This design was run with modified .lib files in place of the original ASAP7 PDK's. Gate delays, capacitances and power were changed (see the excerpt below), so these are not the results of the original ASAP7. The PDK's .lef, .gds and wire RC files are unchanged.

$ cat config.mk
export PLATFORM = asap7
export DESIGN_NAME = window_comp_invoke_fsm1
export DESIGN_NICKNAME = d
export VERILOG_FILES = /design/src/rtl/window_comp_pkg.sv /design/src/rtl/window_comp_invoke_fsm1_firing_watchdog.sv /design/src/rtl/window_comp_invoke_fsm1.sv
export SDC_FILE = /design/constraint.sdc
export NUM_CORES = 1
export LEC_CHECK = 0
export ABC_AREA = 1
export ABC_CLOCK_PERIOD_IN_PS = 460
export BC_NLDM_LIB_FILES = /design/modified/asap7sc7p5t_AO_RVT_FF_nldm_211120.lib /design/modified/asap7sc7p5t_INVBUF_RVT_FF_nldm_220122.lib /design/modified/asap7sc7p5t_OA_RVT_FF_nldm_211120.lib /design/modified/asap7sc7p5t_SIMPLE_RVT_FF_nldm_211120.lib /design/modified/asap7sc7p5t_SEQ_RVT_FF_nldm_220123.lib
export BUFFER_PORTS_ARGS = -buffer_cell BUFx2_ASAP7_75t_R
export CORE_ASPECT_RATIO = 1.2
export CORE_MARGIN = 1.5
export CORE_UTILIZATION = 60
export CORNER = BC
export CTS_BUF_LIST = BUFx8_ASAP7_75t_R BUFx16f_ASAP7_75t_R
export DETAILED_ROUTE_END_ITERATION = 12
export GPL_ROUTABILITY_DRIVEN = 0
export PLACE_DENSITY_LB_ADDON = 0.08
export SLEW_MARGIN = 20
export SYNTH_ARGS = -nofsm -noshare
export SYNTH_HDL_FRONTEND = slang
export SYNTH_SLANG_ARGS = --single-unit
$ cat constraint.sdc
# times in ps, capacitances in fF
create_clock -name clk -period 460 [get_ports clk]
set_input_delay 46 -clock clk [delete_from_list [all_inputs] [get_ports clk]]
set_output_delay 46 -clock clk [all_outputs]
set_load 5 [all_outputs]
$ cat src/rtl/window_comp_pkg.sv
// Shared definitions for the window computation actor: CFDF mode codes,
// level-1 invoke FSM state codes and a width helper.
package window_comp_pkg;

  localparam logic [1:0] SETUP_COMP = 2'b00;
  localparam logic [1:0] COMP       = 2'b01;
  localparam logic [1:0] OUTPUT     = 2'b10;

  localparam logic [2:0] IDLE   = 3'd0;
  localparam logic [2:0] START  = 3'd1;
  localparam logic [2:0] WAIT   = 3'd2;
  localparam logic [2:0] UPDATE = 3'd3;
  localparam logic [2:0] END    = 3'd4;
  localparam logic [2:0] ERROR  = 3'd5;

  // Bits needed to hold 0..value-1, never less than one.
  function automatic int log2(input int value);
    int w;
    w = 0;
    for (int v = value - 1; v > 0; v = v >> 1) w++;
    return (w < 1) ? 1 : w;
  endfunction

  // CFDF mode sequence; the illegal code recovers to SETUP_COMP.
  function automatic logic [1:0] next_mode(input logic [1:0] mode);
    case (mode)
      SETUP_COMP: return COMP;
      COMP:       return OUTPUT;
      default:    return SETUP_COMP;
    endcase
  endfunction

endpackage

$ cat src/rtl/window_comp_invoke_fsm1_firing_watchdog.sv
// Counts cycles spent waiting for the level-2 FSM; expired flags the last
// allowed cycle of the wait.
module firing_watchdog
  import window_comp_pkg::*;
#(
  parameter int timeout = 64
) (
  input  logic clk,
  input  logic rst,
  input  logic i_clear,
  input  logic i_enable,
  output logic o_expired
);

  localparam int         W    = log2(timeout);
  localparam logic [W-1:0] LAST = W'(timeout - 1);

  logic [W-1:0] r_count;

  // NOTE: sequential state uses non-blocking assignments so every register
  // samples pre-edge values regardless of block ordering.
  always_ff @(posedge clk) begin
    if (rst || i_clear) r_count <= '0;
    else if (i_enable)  r_count <= r_count + 1'b1;
  end

  assign o_expired = i_enable && (r_count == LAST);

endmodule

$ cat src/rtl/window_comp_invoke_fsm1.sv
// Level-1 invoke controller: launches one level-2 firing per scheduler
// invoke, steps the CFDF mode, counts firings and flags a stalled firing.
module window_comp_invoke_fsm1
  import window_comp_pkg::*;
#(
  parameter int timeout     = 64,
  parameter int count_width = 16
) (
  input  logic                   clk,
  input  logic                   rst,
  input  logic                   invoke_in,
  input  logic                   done_in,
  output logic                   start_out,
  output logic [1:0]             mode_out,
  output logic                   busy_out,
  output logic                   invoke_done_out,
  output logic [count_width-1:0] fire_count_out,
  output logic                   error_out
);

  logic [2:0]             r_state;
  logic [2:0]             w_state_next;
  logic [1:0]             r_mode;
  logic [count_width-1:0] r_fire_count;
  logic                   w_expired;

  firing_watchdog #(.timeout(timeout)) u_watchdog (
    .clk       (clk),
    .rst       (rst),
    .i_clear   (r_state == START),
    .i_enable  (r_state == WAIT),
    .o_expired (w_expired)
  );

  // NOTE: next state defaults to the current state before the case so no
  // path leaves it unassigned, which would infer a latch.
  always_comb begin
    w_state_next = r_state;
    case (r_state)
      IDLE:    if (invoke_in) w_state_next = START;
      START:   w_state_next = WAIT;
      WAIT: begin
        // A done arriving on the expiry cycle still completes the firing.
        if (done_in)        w_state_next = UPDATE;
        else if (w_expired) w_state_next = ERROR;
      end
      UPDATE:  w_state_next = END;
      END:     w_state_next = IDLE;
      ERROR:   w_state_next = ERROR;
      default: w_state_next = IDLE;
    endcase
  end

  always_ff @(posedge clk) begin
    if (rst) begin
      r_state      <= IDLE;
      r_mode       <= SETUP_COMP;
      r_fire_count <= '0;
    end else begin
      r_state <= w_state_next;
      if (r_state == UPDATE) begin
        r_mode       <= next_mode(r_mode);
        r_fire_count <= r_fire_count + 1'b1;
      end
    end
  end

  assign start_out       = (r_state == START);
  assign busy_out        = (r_state != IDLE) && (r_state != ERROR);
  assign invoke_done_out = (r_state == END);
  assign error_out       = (r_state == ERROR);
  assign mode_out        = r_mode;
  assign fire_count_out  = r_fire_count;

endmodule

$ cat asap7_excerpts/config.mk
# Some lines of asap7/config.mk
# The design's config.mk overrides what is set with ?=.
export DONT_USE_CELLS          = *x1p*_ASAP7* *xp*_ASAP7*
export DONT_USE_CELLS          += SDF* ICG*
export IO_PLACER_H             ?= M4
export IO_PLACER_V             ?= M5
export MIN_ROUTING_LAYER       ?= M2
export MIN_CLK_ROUTING_LAYER   ?= M4
export MAX_ROUTING_LAYER       ?= M7
$ cat asap7_excerpts/tech.lef
# Some lines of asap7/lef/asap7_tech_1x_201209.lef
LAYER M2
  TYPE ROUTING ;
  DIRECTION HORIZONTAL ;
  WIDTH 0.018 ;
  PITCH 0.045 0.036 ;
END M2
LAYER M3
  TYPE ROUTING ;
  DIRECTION VERTICAL ;
  PITCH 0.036 ;
  WIDTH 0.018 ;
END M3
LAYER M4
  TYPE ROUTING ;
  DIRECTION HORIZONTAL ;
  PITCH 0.048 ;
  WIDTH 0.024 ;
END M4
LAYER M5
  TYPE ROUTING ;
  DIRECTION VERTICAL ;
  PITCH 0.048 ;
  WIDTH 0.024 ;
END M5
LAYER M6
  TYPE ROUTING ;
  DIRECTION HORIZONTAL ;
  PITCH 0.064 ;
  WIDTH 0.032 ;
END M6
LAYER M7
  TYPE ROUTING ;
  DIRECTION VERTICAL ;
  PITCH 0.064 ;
  WIDTH 0.032 ;
  TYPE ROUTING ;
  DIRECTION VERTICAL ;
END M7
# Some lines of asap7/lef/asap7sc7p5t_28_R_1x_220121a.lef
SITE asap7sc7p5t
  CLASS CORE ;
  SIZE 0.054 BY 0.270 ;
END asap7sc7p5t
$ cat asap7_excerpts/setRC.tcl
# Some lines of asap7/setRC.tcl
# kohm/um and fF/um, for estimates until the routed wires are extracted.
set_layer_rc -layer M2 -resistance 4.62311E-02 -capacitance 1.84542E-01
set_layer_rc -layer M3 -resistance 3.63251E-02 -capacitance 1.53955E-01
set_layer_rc -layer M4 -resistance 2.03083E-02 -capacitance 1.89434E-01
set_layer_rc -layer M5 -resistance 1.93005E-02 -capacitance 1.71593E-01
set_layer_rc -layer M6 -resistance 1.18619E-02 -capacitance 1.76146E-01
set_layer_rc -layer M7 -resistance 1.25311E-02 -capacitance 1.47030E-01
set_wire_rc -signal -resistance 3.23151E-02 -capacitance 1.73323E-01
set_wire_rc -clock -resistance 5.13971E-02 -capacitance 1.44549E-01
$ cat asap7_excerpts/modified/cells.lib
/* Modified .lib (not the original ASAP7 values) */
/* Excerpt of the modified library that the flow read. It holds, for a selection of cell families,
   the type with the most total area after synthesis of run 1. Some cells of the worst setup path
   after layout of run 1 are included. Some of that path's arcs have their delay table, with only
   the index points near the path's slews and loads. Where several tables fit an arc's edges, the
   slowest sets its delay; tables that set no delay on this path are left out. The other tables are
   samples, cut to their first index points. All files have the units and conditions of the first.
   Everything else is left out. */
/* /design/modified/asap7sc7p5t_AO_RVT_FF_nldm_211120.lib (modified) */
library (asap7sc7p5t_AO_RVT_FF_nldm_211120) {
  delay_model : table_lookup;
  capacitive_load_unit (1,ff);
  leakage_power_unit : "1pW";
  time_unit : "1ps";
  voltage_unit : "1V";
  input_threshold_pct_fall : 50;
  input_threshold_pct_rise : 50;
  nom_voltage : 0.77;
  output_threshold_pct_fall : 50;
  output_threshold_pct_rise : 50;
  slew_lower_threshold_pct_fall : 10;
  slew_lower_threshold_pct_rise : 10;
  slew_upper_threshold_pct_fall : 90;
  slew_upper_threshold_pct_rise : 90;
  lu_table_template (delay_template_7x7_x1) {
    variable_1 : input_net_transition;
    variable_2 : total_output_net_capacitance;
  }
  cell (AOI21x1_ASAP7_75t_R) {
    area : 0.11664;
    leakage_power () {
      value : 70.2896;
    }
    pin (Y) {
      direction : output;
      function : "(!A1 * !B) + (!A2 * !B)";
      max_capacitance : 23.04;
      timing () {
        related_pin : "B";
        timing_sense : negative_unate;
        timing_type : combinational;
        when : "(A1 * !A2)";
        cell_fall (delay_template_7x7_x1) {
          index_1 ("20, 40");
          index_2 ("0.36, 0.72");
          values ( \
            "9.07825, 10.7119", \
            "11.4846, 13.5818" \
          );
        }
      }
    }
    pin (A1) {
      direction : input;
      capacitance : 1.26459;
    }
    pin (A2) {
      direction : input;
      capacitance : 1.11157;
    }
    pin (B) {
      direction : input;
      capacitance : 1.26645;
    }
  }
}
/* /design/modified/asap7sc7p5t_INVBUF_RVT_FF_nldm_220122.lib (modified) */
library (asap7sc7p5t_INVBUF_RVT_FF_nldm_211120) {
  lu_table_template (delay_template_7x7_x1) {
    variable_1 : input_net_transition;
    variable_2 : total_output_net_capacitance;
  }
  cell (BUFx2_ASAP7_75t_R) {
    area : 0.0729;
    pin (Y) {
      direction : output;
      function : "A";
      max_capacitance : 92.16;
      timing () {
        related_pin : "A";
        timing_sense : positive_unate;
        timing_type : combinational;
        cell_fall (delay_template_7x7_x1) {
          index_1 ("20, 40, 80");
          index_2 ("2.88, 5.76");
          values ( \
            "29.3463, 34.8024", \
            "36.3792, 42.0212", \
            "46.1778, 51.9752" \
          );
        }
      }
    }
    pin (A) {
      direction : input;
      capacitance : 0.571272;
    }
  }
  cell (BUFx3_ASAP7_75t_R) {
    area : 0.08748;
    leakage_power () {
      value : 76.9744;
    }
    pin (Y) {
      direction : output;
      function : "A";
      max_capacitance : 92.16;
    }
    pin (A) {
      direction : input;
      capacitance : 0.686578;
    }
  }
  cell (INVx1_ASAP7_75t_R) {
    area : 0.04374;
    leakage_power () {
      value : 27.7238;
    }
    pin (Y) {
      direction : output;
      function : "!A";
      max_capacitance : 46.08;
    }
    pin (A) {
      direction : input;
      capacitance : 0.519624;
    }
  }
  cell (INVx2_ASAP7_75t_R) {
    area : 0.05832;
    pin (Y) {
      direction : output;
      function : "!A";
      max_capacitance : 92.16;
      timing () {
        related_pin : "A";
        timing_sense : negative_unate;
        timing_type : combinational;
        cell_rise (delay_template_7x7_x1) {
          index_1 ("10, 20, 40");
          index_2 ("1.44, 2.88, 5.76");
          values ( \
            "11.1111, 15.0968, 21.8248", \
            "14.6183, 19.9353, 28.0349", \
            "19.4311, 26.4634, 37.4534" \
          );
        }
      }
    }
    pin (A) {
      direction : input;
      capacitance : 1.00354;
    }
  }
  cell (INVx8_ASAP7_75t_R) {
    area : 0.1458;
    pin (Y) {
      direction : output;
      function : "!A";
      max_capacitance : 368.64;
      timing () {
        related_pin : "A";
        timing_sense : negative_unate;
        timing_type : combinational;
        cell_fall (delay_template_7x7_x1) {
          index_1 ("40, 80, 160");
          index_2 ("5.76, 11.52");
          values ( \
            "16.3101, 23.1226", \
            "20.1442, 29.0931", \
            "24.1655, 36.0165" \
          );
        }
      }
    }
    pin (A) {
      direction : input;
      capacitance : 3.89226;
    }
  }
}
/* /design/modified/asap7sc7p5t_OA_RVT_FF_nldm_211120.lib (modified) */
library (asap7sc7p5t_OA_RVT_FF_nldm_211120) {
  lu_table_template (delay_template_7x7_x1) {
    variable_1 : input_net_transition;
    variable_2 : total_output_net_capacitance;
  }
  cell (OAI21x1_ASAP7_75t_R) {
    area : 0.11664;
    leakage_power () {
      value : 36.6298;
    }
    pin (Y) {
      direction : output;
      function : "(!A1 * !A2) + (!B)";
      max_capacitance : 46.08;
      timing () {
        related_pin : "A1";
        timing_sense : negative_unate;
        timing_type : combinational;
        cell_rise (delay_template_7x7_x1) {
          index_1 ("5, 10");
          index_2 ("0.72, 1.44, 2.88");
          values ( \
            "13.8759, 17.3629, 24.1095", \
            "16.6157, 20.048, 26.8153" \
          );
        }
      }
    }
    pin (A1) {
      direction : input;
      capacitance : 1.28878;
    }
    pin (A2) {
      direction : input;
      capacitance : 1.12208;
    }
    pin (B) {
      direction : input;
      capacitance : 1.43405;
    }
  }
}
/* /design/modified/asap7sc7p5t_SIMPLE_RVT_FF_nldm_211120.lib (modified) */
library (asap7sc7p5t_SIMPLE_RVT_FF_nldm_250407) {
  lu_table_template (delay_template_7x7) {
    variable_1 : input_net_transition;
    variable_2 : total_output_net_capacitance;
  }
  power_lut_template (power_template_7x7) {
    variable_1 : input_transition_time;
    variable_2 : total_output_net_capacitance;
  }
  cell (AND3x1_ASAP7_75t_R) {
    area : 0.08748;
    cell_leakage_power : 36.7549;
    leakage_power () {
      value : 36.7549;
    }
    pin (Y) {
      direction : output;
      function : "(A * B * C)";
      max_capacitance : 46.08;
      timing () {
        related_pin : "A";
        timing_sense : positive_unate;
        timing_type : combinational;
        cell_rise (delay_template_7x7) {
          index_1 ("5, 10");
          index_2 ("0.72, 1.44, 2.88");
          values ( \
            "18.5999, 21.6229, 26.7847", \
            "20.0827, 23.0889, 28.2428" \
          );
        }
      }
    }
    pin (A) {
      direction : input;
      capacitance : 0.620656;
    }
    pin (B) {
      direction : input;
      capacitance : 0.581825;
    }
    pin (C) {
      direction : input;
      capacitance : 0.613146;
    }
  }
  cell (NAND2x1_ASAP7_75t_R) {
    area : 0.08748;
    cell_leakage_power : 48.195;
    leakage_power () {
      value : 48.195;
    }
    pin (Y) {
      direction : output;
      function : "(!A) + (!B)";
      max_capacitance : 46.08;
      timing () {
        related_pin : "A";
        timing_sense : negative_unate;
        timing_type : combinational;
        cell_rise (delay_template_7x7) {
          index_1 ("5, 10");
          index_2 ("0.72, 1.44");
          values ( \
            "9.92632, 12.4892", \
            "12.0243, 14.6025" \
          );
        }
      }
      internal_power () {
        related_pin : "B";
        rise_power (power_template_7x7) {
          index_1 ("5, 10");
          index_2 ("0.72, 1.44");
          values ( \
            "0.222733, 0.243519", \
            "0.203146, 0.22118" \
          );
        }
      }
    }
    pin (A) {
      direction : input;
      capacitance : 0.841604;
    }
    pin (B) {
      direction : input;
      capacitance : 0.842829;
    }
  }
  cell (NOR2x1_ASAP7_75t_R) {
    area : 0.08748;
    cell_leakage_power : 19.7253;
    leakage_power () {
      value : 19.7253;
    }
    pin (Y) {
      direction : output;
      function : "(!A * !B)";
      max_capacitance : 46.08;
      timing () {
        related_pin : "A";
        timing_sense : negative_unate;
        timing_type : combinational;
        cell_rise (delay_template_7x7) {
          index_1 ("5, 10");
          index_2 ("0.72, 1.44, 2.88");
          values ( \
            "8.23732, 10.5307, 15.0163", \
            "9.71692, 12.0835, 16.5916" \
          );
        }
      }
      internal_power () {
        related_pin : "B";
        rise_power (power_template_7x7) {
          index_1 ("5, 10");
          index_2 ("0.72, 1.44, 2.88");
          values ( \
            "0.710988, 0.727419, 0.740634", \
            "0.69272, 0.706346, 0.724303" \
          );
        }
      }
    }
    pin (A) {
      direction : input;
      capacitance : 0.860658;
    }
    pin (B) {
      direction : input;
      capacitance : 0.87231;
    }
  }
  cell (OR3x4_ASAP7_75t_R) {
    area : 0.13122;
    pin (Y) {
      direction : output;
      function : "(A) + (B) + (C)";
      max_capacitance : 184.32;
      timing () {
        related_pin : "A";
        timing_sense : positive_unate;
        timing_type : combinational;
        cell_fall (delay_template_7x7) {
          index_1 ("20, 40");
          index_2 ("2.88, 5.76");
          values ( \
            "51.5788, 56.343", \
            "60.0444, 64.7875" \
          );
        }
      }
    }
    pin (A) {
      direction : input;
      capacitance : 0.543191;
    }
    pin (B) {
      direction : input;
      capacitance : 0.509047;
    }
    pin (C) {
      direction : input;
      capacitance : 0.533087;
    }
  }
  cell (OR4x1_ASAP7_75t_R) {
    area : 0.10206;
    cell_leakage_power : 52.5834;
    leakage_power () {
      value : 52.5834;
    }
    pin (Y) {
      direction : output;
      function : "(A) + (B) + (C) + (D)";
      max_capacitance : 46.08;
    }
    pin (A) {
      direction : input;
      capacitance : 0.545252;
    }
    pin (B) {
      direction : input;
      capacitance : 0.509325;
    }
    pin (C) {
      direction : input;
      capacitance : 0.508237;
    }
    pin (D) {
      direction : input;
      capacitance : 0.523268;
    }
  }
}
/* /design/modified/asap7sc7p5t_SEQ_RVT_FF_nldm_220123.lib (modified) */
library (asap7sc7p5t_SEQ_RVT_FF_nldm_220123) {
  lu_table_template (delay_template_7x7) {
    variable_1 : input_net_transition;
    variable_2 : total_output_net_capacitance;
  }
  power_lut_template (passive_power_template_7x1) {
    variable_1 : input_transition_time;
  }
  cell (DFFHQNx1_ASAP7_75t_R) {
    area : 0.2916;
    leakage_power () {
      value : 75.349;
    }
    pin (QN) {
      direction : output;
      function : "IQN";
      max_capacitance : 46.08;
      timing () {
        related_pin : "CLK";
        timing_sense : non_unate;
        timing_type : rising_edge;
        cell_rise (delay_template_7x7) {
          index_1 ("10, 20");
          index_2 ("2.88, 5.76, 11.52");
          values ( \
            "55.9717, 67.5758, 87.8595", \
            "59.2718, 70.8518, 91.1172" \
          );
        }
      }
    }
    pin (CLK) {
      direction : input;
      capacitance : 0.495909;
      internal_power () {
        when : "(!D * !QN)";
        fall_power (passive_power_template_7x1) {
          index_1 ("5, 10, 20");
          values ( \
            "0.992716, 0.984703, 0.977571" \
          );
        }
      }
    }
    pin (D) {
      direction : input;
      capacitance : 0.590282;
    }
    ff (IQN,IQNN) {
      clocked_on : "CLK";
      next_state : "!D";
    }
  }
}
# results with the modified .lib
==> The excerpt's cells in the synthesized netlist of run 1 <==
{ "synth_cell_usage": {"columns": ["cell_type", "count", "area_um2"], "rows": [
  ["DFFHQNx1", 27, 7.873],
  ["NOR2x1", 26, 2.274],
  ["NAND2x1", 21, 1.837],
  ["AND3x1", 19, 1.662],
  ["INVx1", 26, 1.137],
  ["AOI21x1", 9, 1.050],
  ["OAI21x1", 3, 0.350],
  ["INVx2", 4, 0.233],
  ["OR4x1", 2, 0.204],
  ["BUFx3", 2, 0.175],
  ["INVx8", 1, 0.146],
  ["OR3x4", 1, 0.131],
  ["other types (12)", 41, 5.453],
  ["total", 182, 22.526]
]} }

==> Cell delays on the worst setup path of the routed design of run 1 <==
Extracted parasitics: loads include the wires, and delays are computed at the effective capacitance, not at the whole load.
{ "layout_path_start": {"kind": "reg-to-output", "launch_clk_at_ps": 50.5} }
{ "layout_path_arcs": {"columns": ["cell_type", "arc", "edge_in_out", "input_wire_delay_ps", "in_slew_ps", "fanout", "load_cap_fF", "arc_delay_ps", "t_out_ps"], "rows": [
  ["DFFHQNx1", "CLK->QN", "rise->rise", 0.0, 18.8, 7, 9.56, 83.5, 134.0],
  ["INVx8", "A->Y", "rise->fall", 0.6, 83.7, 7, 5.90, 20.4, 155.0],
  ["OR3x4", "A->Y", "fall->fall", 0.5, 30.5, 2, 1.85, 54.3, 209.8],
  ["INVx2", "A->Y", "fall->rise", 0.1, 18.3, 3, 3.25, 20.0, 230.0],
  ["AOI21x1", "B->Y", "rise->fall", 0.2, 25.1, 1, 0.69, 11.3, 241.5],
  ["BUFx2", "A->Y", "fall->fall", 0.1, 25.7, 1, 5.19, 35.5, 277.1]
]} }
{ "layout_capture": {"arrival_ps": 277.6, "required_time_ps": 414.0, "slack_ps": 136.4} }

# results with the modified .lib
==> flow_summary.json, run 1 <==
{
  "status": "finished clean",
  "htreeDepth": 1,
  "drt_iter0_drc": 38,
  "slew_headroom": 0.458,
  "critPathTopFamily": "flip-flops",
  "cap_violations": 0,
  "hold_class": "primary input to flop",
  "pre_cts_slack_ps": 192,
  "m2_usage": 0.104,
  "hpwl_um": 308,
  "yosysWarnings": 1,
  "fin_area_um2": 26.0,
  "finalSetupViolCount": 0,
  "ys_ff_latch": 27,
  "r2r_cells": 7,
  "leakagePower_uw": 0.00898,
  "skew_ps": 2.18,
  "portBuffers": 25,
  "hold_violations": 0,
  "rrSetupSlack_ps": 205,
  "critical_path_arrival_ps": 278,
  "io_pins": 26,
  "syn_avg_cell_area_um2": 0.124,
  "worstReg2RegEnd": "fire_count_out[11]",
  "synthTopCellsByArea": "DFFHQNx1 (35%), NOR2x1 (10%), NAND2x1 (8.2%), AND3x1 (7.4%), INVx1 (5.0%)",
  "die_w_um": 8.59,
  "cts_made_buffers": 3,
  "setup_tns_ps": 0,
  "peakVddDrop_mv": 6.00,
  "synth_area_um2": 22.5,
  "tightest_slew_ps": 174,
  "fmax_mhz": 3090,
  "diodes": 0,
  "clockRootBuffer": "BUFx8",
  "routed_via_density": 5.66,
  "clk_pin_slew_ps": 19,
  "startpoint": "r_state[1]",
  "cp_data_required_time_ps": 414,
  "grt.total_usage": 0.0546,
  "cts.path.max_buffers": 2,
  "wire_per_inst_um": 1.42,
  "critical_path_class": "flop to primary output",
  "syn-num-nets": 186,
  "period_needed_ps": 324,
  "seq_area_frac_synth": 0.350,
  "cts_sinks": 27,
  "clk_latency_ps": 51,
  "holdWs_ps": 19.3,
  "start_kind": "flop",
  "crit_end": "busy_out",
  "cp_cell_sequence": "INVx8 > OR3x4 > INVx2 > AOI21x1 > BUFx2",
  "placed_cell_area_um2": 25.4,
  "num_vias": 1449,
  "drc_errors": 0,
  "grt_pass1_wl_um": 626,
  "final_max_slew_viol_count": 0,
  "m3_usage": 0.124,
  "cts_setup_buffers": 0,
  "post-route-period-util": 0.703,
  "grt_pass1_vias": 1486,
  "whs_path_depth": 3,
  "overflow": 0,
  "final_antenna_net_count": 0,
  "areaGrowthSynthToFinish_pct": 15.4,
  "firstDrtPassIters": 3,
  "crit_cells": 5,
  "rsz0062_at_grt": "no",
  "cts_tree": "built",
  "final_nets": 213,
  "layout_setup_ws_ps": 136,
  "die-area_um2": 83.5,
  "postSynthCellCount": 182,
  "worstPathMaxFanout": 7,
  "grt_max_degree": 16,
  "initial_utilization": 0.625,
  "num_rows": 24,
  "finalWirelength_um": 364,
  "hold_buffers": 0,
  "busiest_layer": "M3",
  "postLayoutCoreUtil": 0.721,
  "post_cts_resized": 0,
  "fillers": 189,
  "cp_slowest_cell": "DFFHQNx1",
  "coreArea_um2": 36.0,
  "regToRegStartpoint": "r_state[1]",
  "powerDensity_mw_per_mm2": 9090,
  "critPathBufInv": 3,
  "drive_above_1_share": 0.245,
  "synth_top_area_share": 0.350,
  "end_kind": "primary output",
  "cpPeakStageDelay_ps": 84,
  "synth_top_area_cell": "DFFHQNx1",
  "die_y_um": 9.71,
  "yosysUniqueCellTypes": 24,
  "grt_use_m4": 0.0205
}
[cells by family (layout without fill, tap and decap cells)]
group                  count (synthesis)  count (layout)  share of synthesized area
AO/OA/AOI/OAI                         22              22                      0.105
buffers and inverters                 35              61                     0.0861
flip-flops                            27              27                      0.350
AND/OR/NAND/NOR                       98              98                      0.460
[cells in the final DEF (no fill, tap or decap), drive strengths merged]
| cell type | netlist | routed |
|---|---|---|
| INV | 32 | 33 |
| NOR2 | 30 | 30 |
| BUF | 3 | 28 |
| DFFHQN | 27 | 27 |
| NAND2 | 26 | 26 |
| AND3 | 19 | 19 |
| AOI21 | 9 | 9 |
| AO21 | 9 | 9 |
| NOR3 | 8 | 8 |
| NAND3 | 6 | 6 |
| AND2 | 4 | 4 |
| OAI21 | 3 | 3 |
| OR4 | 3 | 3 |
| OR3 | 1 | 1 |
| OR2 | 1 | 1 |
| AOI211 | 1 | 1 |
[sequential cells by signal, summed over array words and instances (netlist names)]
name / cells
fire_count_out: 16
mode_out: 2
r_state: 3
u_watchdog.r_count: 6
[metrics by stage]
stage / power (uW) / instances
finish: 236 / 256
global placement: 174 / 252
detailed placement: 175 / 252
floorplan: 169 / 182
global route: 241 / 256
CTS: 238 / 256
[worst min-delay path by stage]
stage | slack (ps) | start | end
finish | 19 | done_in | r_state[1]
global route | 20 | done_in | r_state[1]
CTS | 20 | done_in | r_state[1]
detailed placement | 51 | fire_count_out[3] | fire_count_out[3]
global placement | 50 | fire_count_out[3] | fire_count_out[3]
floorplan | 48 | fire_count_out[3] | fire_count_out[3]
[cell type report]
cell class | count | area (um^2) | share of cell area
inverter | 32 | 1.62 | 0.0623
clock buffer | 3 | 0.525 | 0.0202
multi-input combinational | 120 | 12.7 | 0.489
timing repair buffer | 25 | 1.82 | 0.0701
clock inverter | 1 | 0.0437 | 0.00168
tap | 48 | 1.40 | 0.0538
sequential | 27 | 7.87 | 0.303
[power by group]
part	total [uW]	switching [uW]	internal, uW
clock network	66.8	26.3	40.5
logic	38.0	21.6	16.4
registers	132	5.23	126
total	236	53.2	183
[metal layers]
layer  up-vias  wire length, um
M1         624                -
M2         760              135
M3          49              196
M4          16               24
M5           0                8
M6           0                0
M7           -                0
[tightest hold or removal path, cell delays in order]
cell,delay [ps]
BUFx2,17
AOI21x1,12
AOI21x1,11
[synth_stat cells]
cell / number
NOR3x1: 7
NAND2x2: 5
BUFx3: 2
NOR3x2: 1
OR4x1: 2
AND3x1: 19
INVx1: 26
NAND2x1: 21
NOR2x1: 26
OR2x2: 1
OR3x4: 1
BUFx6f: 1
AOI21x1: 9
INVx5: 1
NAND3x1: 6
AND2x2: 4
OR4x2: 1
OAI21x1: 3
INVx2: 4
NOR2x2: 4
INVx8: 1
DFFHQNx1: 27
AO21x1: 9
AOI211x1: 1
Power figures use the tool's default switching activity.
==> run 2: changes to the inputs <==
ABC_CLOCK_PERIOD_IN_PS = 290   (was 460)
CORE_UTILIZATION = 51   (was 60)
clock period = 290 ps   (was 460 ps; I/O delays follow)
# results with the modified .lib
==> run 2 against run 1 <==
Against the previous run: power is 59% higher; worst hold slack worse by 13 ps; non-clock buffer count is 2 higher; sequential share of layout area is 0.30 points lower; critical path type unchanged; critical endpoint unchanged.
==> flow_summary.json, run 2 (synthesized netlist as in run 1, its figures left out) <==
{
  "die-area_um2": 93.2,
  "fmax_mhz": 3630,
  "tightest_slew_ps": 58.4,
  "die_w_um": 9.07,
  "layout_common_cells": "INVx1 (27), NOR2x1 (26), DFFHQNx1 (26), BUFx2 (25), NAND2x1 (21)",
  "drt_iter0_drc": 21,
  "holdWs_ps": 6.06,
  "placed_cell_area_um2": 25.6,
  "firstDrtPassIters": 2,
  "fin_area_um2": 26.3,
  "num_vias": 1474,
  "final_max_slew_viol_count": 0,
  "wire_per_inst_um": 1.44,
  "routed_via_density": 5.63,
  "critical_path_arrival_ps": 246,
  "clk_latency_ps": 51,
  "postLayoutCoreUtil": 0.620,
  "rsz0062_at_grt": "no",
  "hold_violations": 0,
  "drive_above_1_share": 0.257,
  "hold_buffers": 0,
  "setup_tns_ps": 0,
  "hold_class": "primary input to flop",
  "final_common_cell": "INVx1",
  "worstReg2RegEnd": "fire_count_out[11]",
  "grt.total_usage": 0.0518,
  "final_antenna_net_count": 0,
  "finalSetupViolCount": 0,
  "io_pins": 26,
  "whs_path_depth": 3,
  "grt_pass1_vias": 1460,
  "htreeDepth": 1,
  "cap_violations": 0,
  "largest_reg_flops": 16,
  "die_y_um": 10.3,
  "diodes": 0,
  "cts.path.max_buffers": 2,
  "r2r_cells": 8,
  "num_rows": 26,
  "portBuffers": 25,
  "clk_pin_slew_ps": 19,
  "areaGrowthSynthToFinish_pct": 16.8,
  "rrSetupSlack_ps": 40,
  "stdcell_count": 262,
  "cp_data_required_time_ps": 261,
  "status": "finished clean",
  "overflow": 0,
  "start_kind": "flop",
  "period_needed_ps": 275,
  "hpwl_um": 314,
  "grt_max_degree": 15,
  "cts_sinks": 27,
  "final_nets": 215,
  "finalWirelength_um": 376,
  "drc_errors": 0,
  "fillers": 252,
  "peakVddDrop_mv": 3.68,
  "coreArea_um2": 42.5,
  "startpoint": "r_state[0]",
  "clockRootBuffer": "BUFx8",
  "powerDensity_mw_per_mm2": 14300,
  "leakagePower_uw": 0.00911,
  "place_inst": 257,
  "cts_made_buffers": 3,
  "skew_ps": 2.03,
  "grt_pass1_wl_um": 633,
  "min_to": "r_state[1]",
  "regToRegStartpoint": "r_state[2]",
  "cts_tree": "built",
  "worstPathMaxFanout": 7,
  "initial_utilization": 0.531,
  "min_from": "done_in",
  "end_kind": "primary output",
  "slew_headroom": 0.818,
  "critical_path_class": "flop to primary output",
  "post-route-period-util": 0.950
}
run 2: repair_timing:
item                       CTS  global route
setup endpoints to repair    2             0
setup buffers                1             0
gates resized for setup      1             0
run 2: stage by stage:
| stage | setup slack (ps) | total power, uW |
|---|---|---|
| finish | 14.6 | 376 |
| global route | 6.74 | 383 |
| floorplan | 57.6 | 268 |
| CTS | 14.6 | 378 |
| global placement | 41.6 | 276 |
| detailed placement | 36.5 | 277 |
run 2: layout make-up:
type,instances,area [um^2],area share
clock buffer,3,0.525,0.0200
multi-input combinational,120,12.7,0.483
sequential,27,7.89,0.300
timing repair buffer,27,2.00,0.0759
inverter,32,1.62,0.0615
clock inverter,1,0.0437,0.00166
tap,52,1.52,0.0576
run 2: metal layers:
metal | vias to the layer above | global-route usage | wire length [um]
M1 | 628 | - | -
M2 | 771 | 0.105 | 139
M3 | 57 | 0.114 | 203
M4 | 18 | 0.0163 | 25
M5 | 0 | 0.0136 | 8
M6 | 0 | 0 | 0
M7 | - | 0 | 0
run 2: how the worst max path moves through the flow:
stage                                     to  cells past startpoint  slack (ps)
after floorplan           fire_count_out[11]                      8          58
after global placement    fire_count_out[13]                      8          42
after detailed placement  fire_count_out[13]                      8          36
after CTS                           busy_out                      4          15
after global routing                busy_out                      4           7
final                               busy_out                      4          15
run 2: worst max-delay path: stages (launching register included):
cell      delay, ps
DFFHQNx1         70
OR3x4            61
INVx2            20
AOI21x1          11
BUFx2            31
run 2: power breakdown:
part,switching (uW),internal [uW]
combinational,36.8,27.0
clock,40.8,64.1
sequential,6.59,201
total,84.2,292
==> run 3: changes to the inputs <==
ABC_AREA = 0   (was 1)
# results with the modified .lib
==> run 3 against run 2 <==
Against the previous run: die area is 3.7% lower; utilization increased by 1.4 points; worst hold slack better by 5.7 ps; final cell count decreased by 4.2%; global-route usage increased by 0.32 points; sequential power decreased by 4%; area after synthesis is 5.3% lower; clock skew rose by 0.21 ps; critical path depth stayed put; first-iteration DRC count fell by 4.8%; register-to-register slack is essentially flat; largest cell class unchanged.
==> flow_summary.json, run 3 <==
{
  "status": "finished clean",
  "postSynthCellCount": 173,
  "rsz0062_at_grt": "no",
  "syn-num-nets": 177,
  "syn_avg_cell_area_um2": 0.123,
  "post-route-period-util": 0.918,
  "io_pins": 26,
  "total_power_uw": 355,
  "overflow": 0,
  "yosysMostFrequentCell": "DFFHQNx1",
  "clk_pin_slew_ps": 19,
  "initial_utilization": 0.537,
  "coreArea_um2": 39.7,
  "powerDensity_mw_per_mm2": 14100,
  "end_kind": "primary output",
  "clk_latency_ps": 51,
  "leakagePower_uw": 0.00934,
  "clockRootBuffer": "BUFx8",
  "htreeDepth": 1,
  "async_flop_share": 0,
  "die-area_um2": 89.8,
  "diodes": 0,
  "cts_made_buffers": 3,
  "die_y_um": 10.1,
  "final_max_slew_viol_count": 0,
  "layout_common_cells": "DFFHQNx1 (27), INVx1 (26), BUFx2 (26), AND3x1 (17), OR3x1 (14)",
  "firstDrtPassIters": 2,
  "finalSetupViolCount": 0,
  "cts.path.max_buffers": 2,
  "grt.total_usage": 0.0550,
  "grt_pass1_vias": 1536,
  "drive_above_1_share": 0.348,
  "largest_reg_flops": 16,
  "synth_area_um2": 21.3,
  "drc_errors": 0,
  "hold_class": "primary input to flop",
  "grt_max_degree": 15,
  "setup_tns_ps": 0,
  "hold_violations": 0,
  "cts_sinks": 27,
  "seq_area_frac_synth": 0.369,
  "final_nets": 206,
  "die_w_um": 8.90,
  "yosysUniqueCellTypes": 25,
  "areaGrowthSynthToFinish_pct": 18.0,
  "synthTopCellsByArea": "DFFHQNx1 (37%), AND3x1 (7.0%), OR3x1 (5.7%), INVx1 (5.1%), OA31x2 (4.1%)",
  "cts_tree": "built",
  "grt_pass1_wl_um": 654,
  "hpwl_um": 313,
  "rrSetupSlack_ps": 40,
  "synthFlopType": "DFFHQNx1",
  "cap_violations": 0,
  "cp_data_required_time_ps": 261,
  "routed_via_density": 6.31,
  "finalWirelength_um": 395,
  "fmax_mhz": 3760,
  "worstPathMaxFanout": 7,
  "ys_ff_latch": 27,
  "yosys-top-cells-count": "DFFHQNx1 (27), INVx1 (25), AND3x1 (17)",
  "slew_headroom": 0.759,
  "critical_path_class": "flop to primary output",
  "synth_top_area_cell": "DFFHQNx1",
  "peakVddDrop_mv": 6.91,
  "final_common_cell": "DFFHQNx1",
  "num_vias": 1585,
  "post_cts_resized": 0,
  "final_antenna_net_count": 0,
  "period_needed_ps": 266,
  "critical_path_arrival_ps": 237,
  "synth_top_area_share": 0.369,
  "wire_per_inst_um": 1.57,
  "yosysWarnings": 1,
  "drt_iter0_drc": 20,
  "portBuffers": 25,
  "skew_ps": 2.24,
  "tightest_slew_ps": 77.2,
  "start_kind": "flop",
  "num_rows": 25
}
run 3: kinds of logic (layout without fill, tap and decap cells):
logic type / Yosys count / after routing / synth area share
compound gates: 31 / 31 / 0.178
buf+inv: 33 / 61 / 0.0793
xor+xnor: 5 / 5 / 0.0376
simple gates: 77 / 77 / 0.336
flops: 27 / 27 / 0.369
run 3: final timing paths:
check                    startpoint                     to  cells after the start
hold / removal                  rst  u_watchdog.r_count[1]                      3
setup reg to reg  fire_count_out[6]     fire_count_out[11]                      4
hold reg to reg   fire_count_out[4]      fire_count_out[4]                      2
setup / recovery         r_state[0]              start_out                      4
run 3: report_power, final:
part | internal, uW | switching (uW)
registers | 197 | 2.67
logic | 23.0 | 26.4
clock network | 64.2 | 41.5
total | 284 | 70.5
run 3: area by class of cell:
class	instances	area, um^2
Sequential cell	27	7.87
Clock inverter	1	0.0437
Clock buffer	3	0.525
Multi-Input combinational cell	113	11.8
Timing Repair Buffer	31	2.33
Tap cell	50	1.46
Inverter	26	1.17
Fill cell	245	14.6
run 3: what timing repair did:
action / 4_1_cts / 5_1_grt
hold buffers: 1 / 0
setup buffers: 0 / 0
endpoints found under the hold margin: 2 / 0
run 3: metrics by stage:
step	hold slack [ps]	instance area, um^2	instances	setup WS (ps)	utilization
floorplan	22.5	21.3	173	41.4	-
global placement	50.0	24.5	246	40.8	0.617
detailed placement	50.9	24.5	246	36.0	0.617
CTS	11.6	25.2	251	23.2	0.633
global route	12.7	25.2	251	16.8	0.633
finish	11.8	25.2	251	23.9	0.633
run 3: metal layers:
| layer | vias up | track usage | routed length (um) |
|---|---|---|---|
| M5 | 0 | 0.0113 | 8 |
| M1 | 651 | - | - |
| M7 | - | 0 | 0 |
| M4 | 14 | 0.0184 | 26 |
| M6 | 0 | 0 | 0 |
| M2 | 850 | 0.108 | 148 |
| M3 | 70 | 0.126 | 212 |
run 3: critical path, stage by stage, from the launching register on:
cell	delay, ps
DFFHQNx1	53
BUFx3	32
INVx1	34
AND3x1	33
BUFx2	32
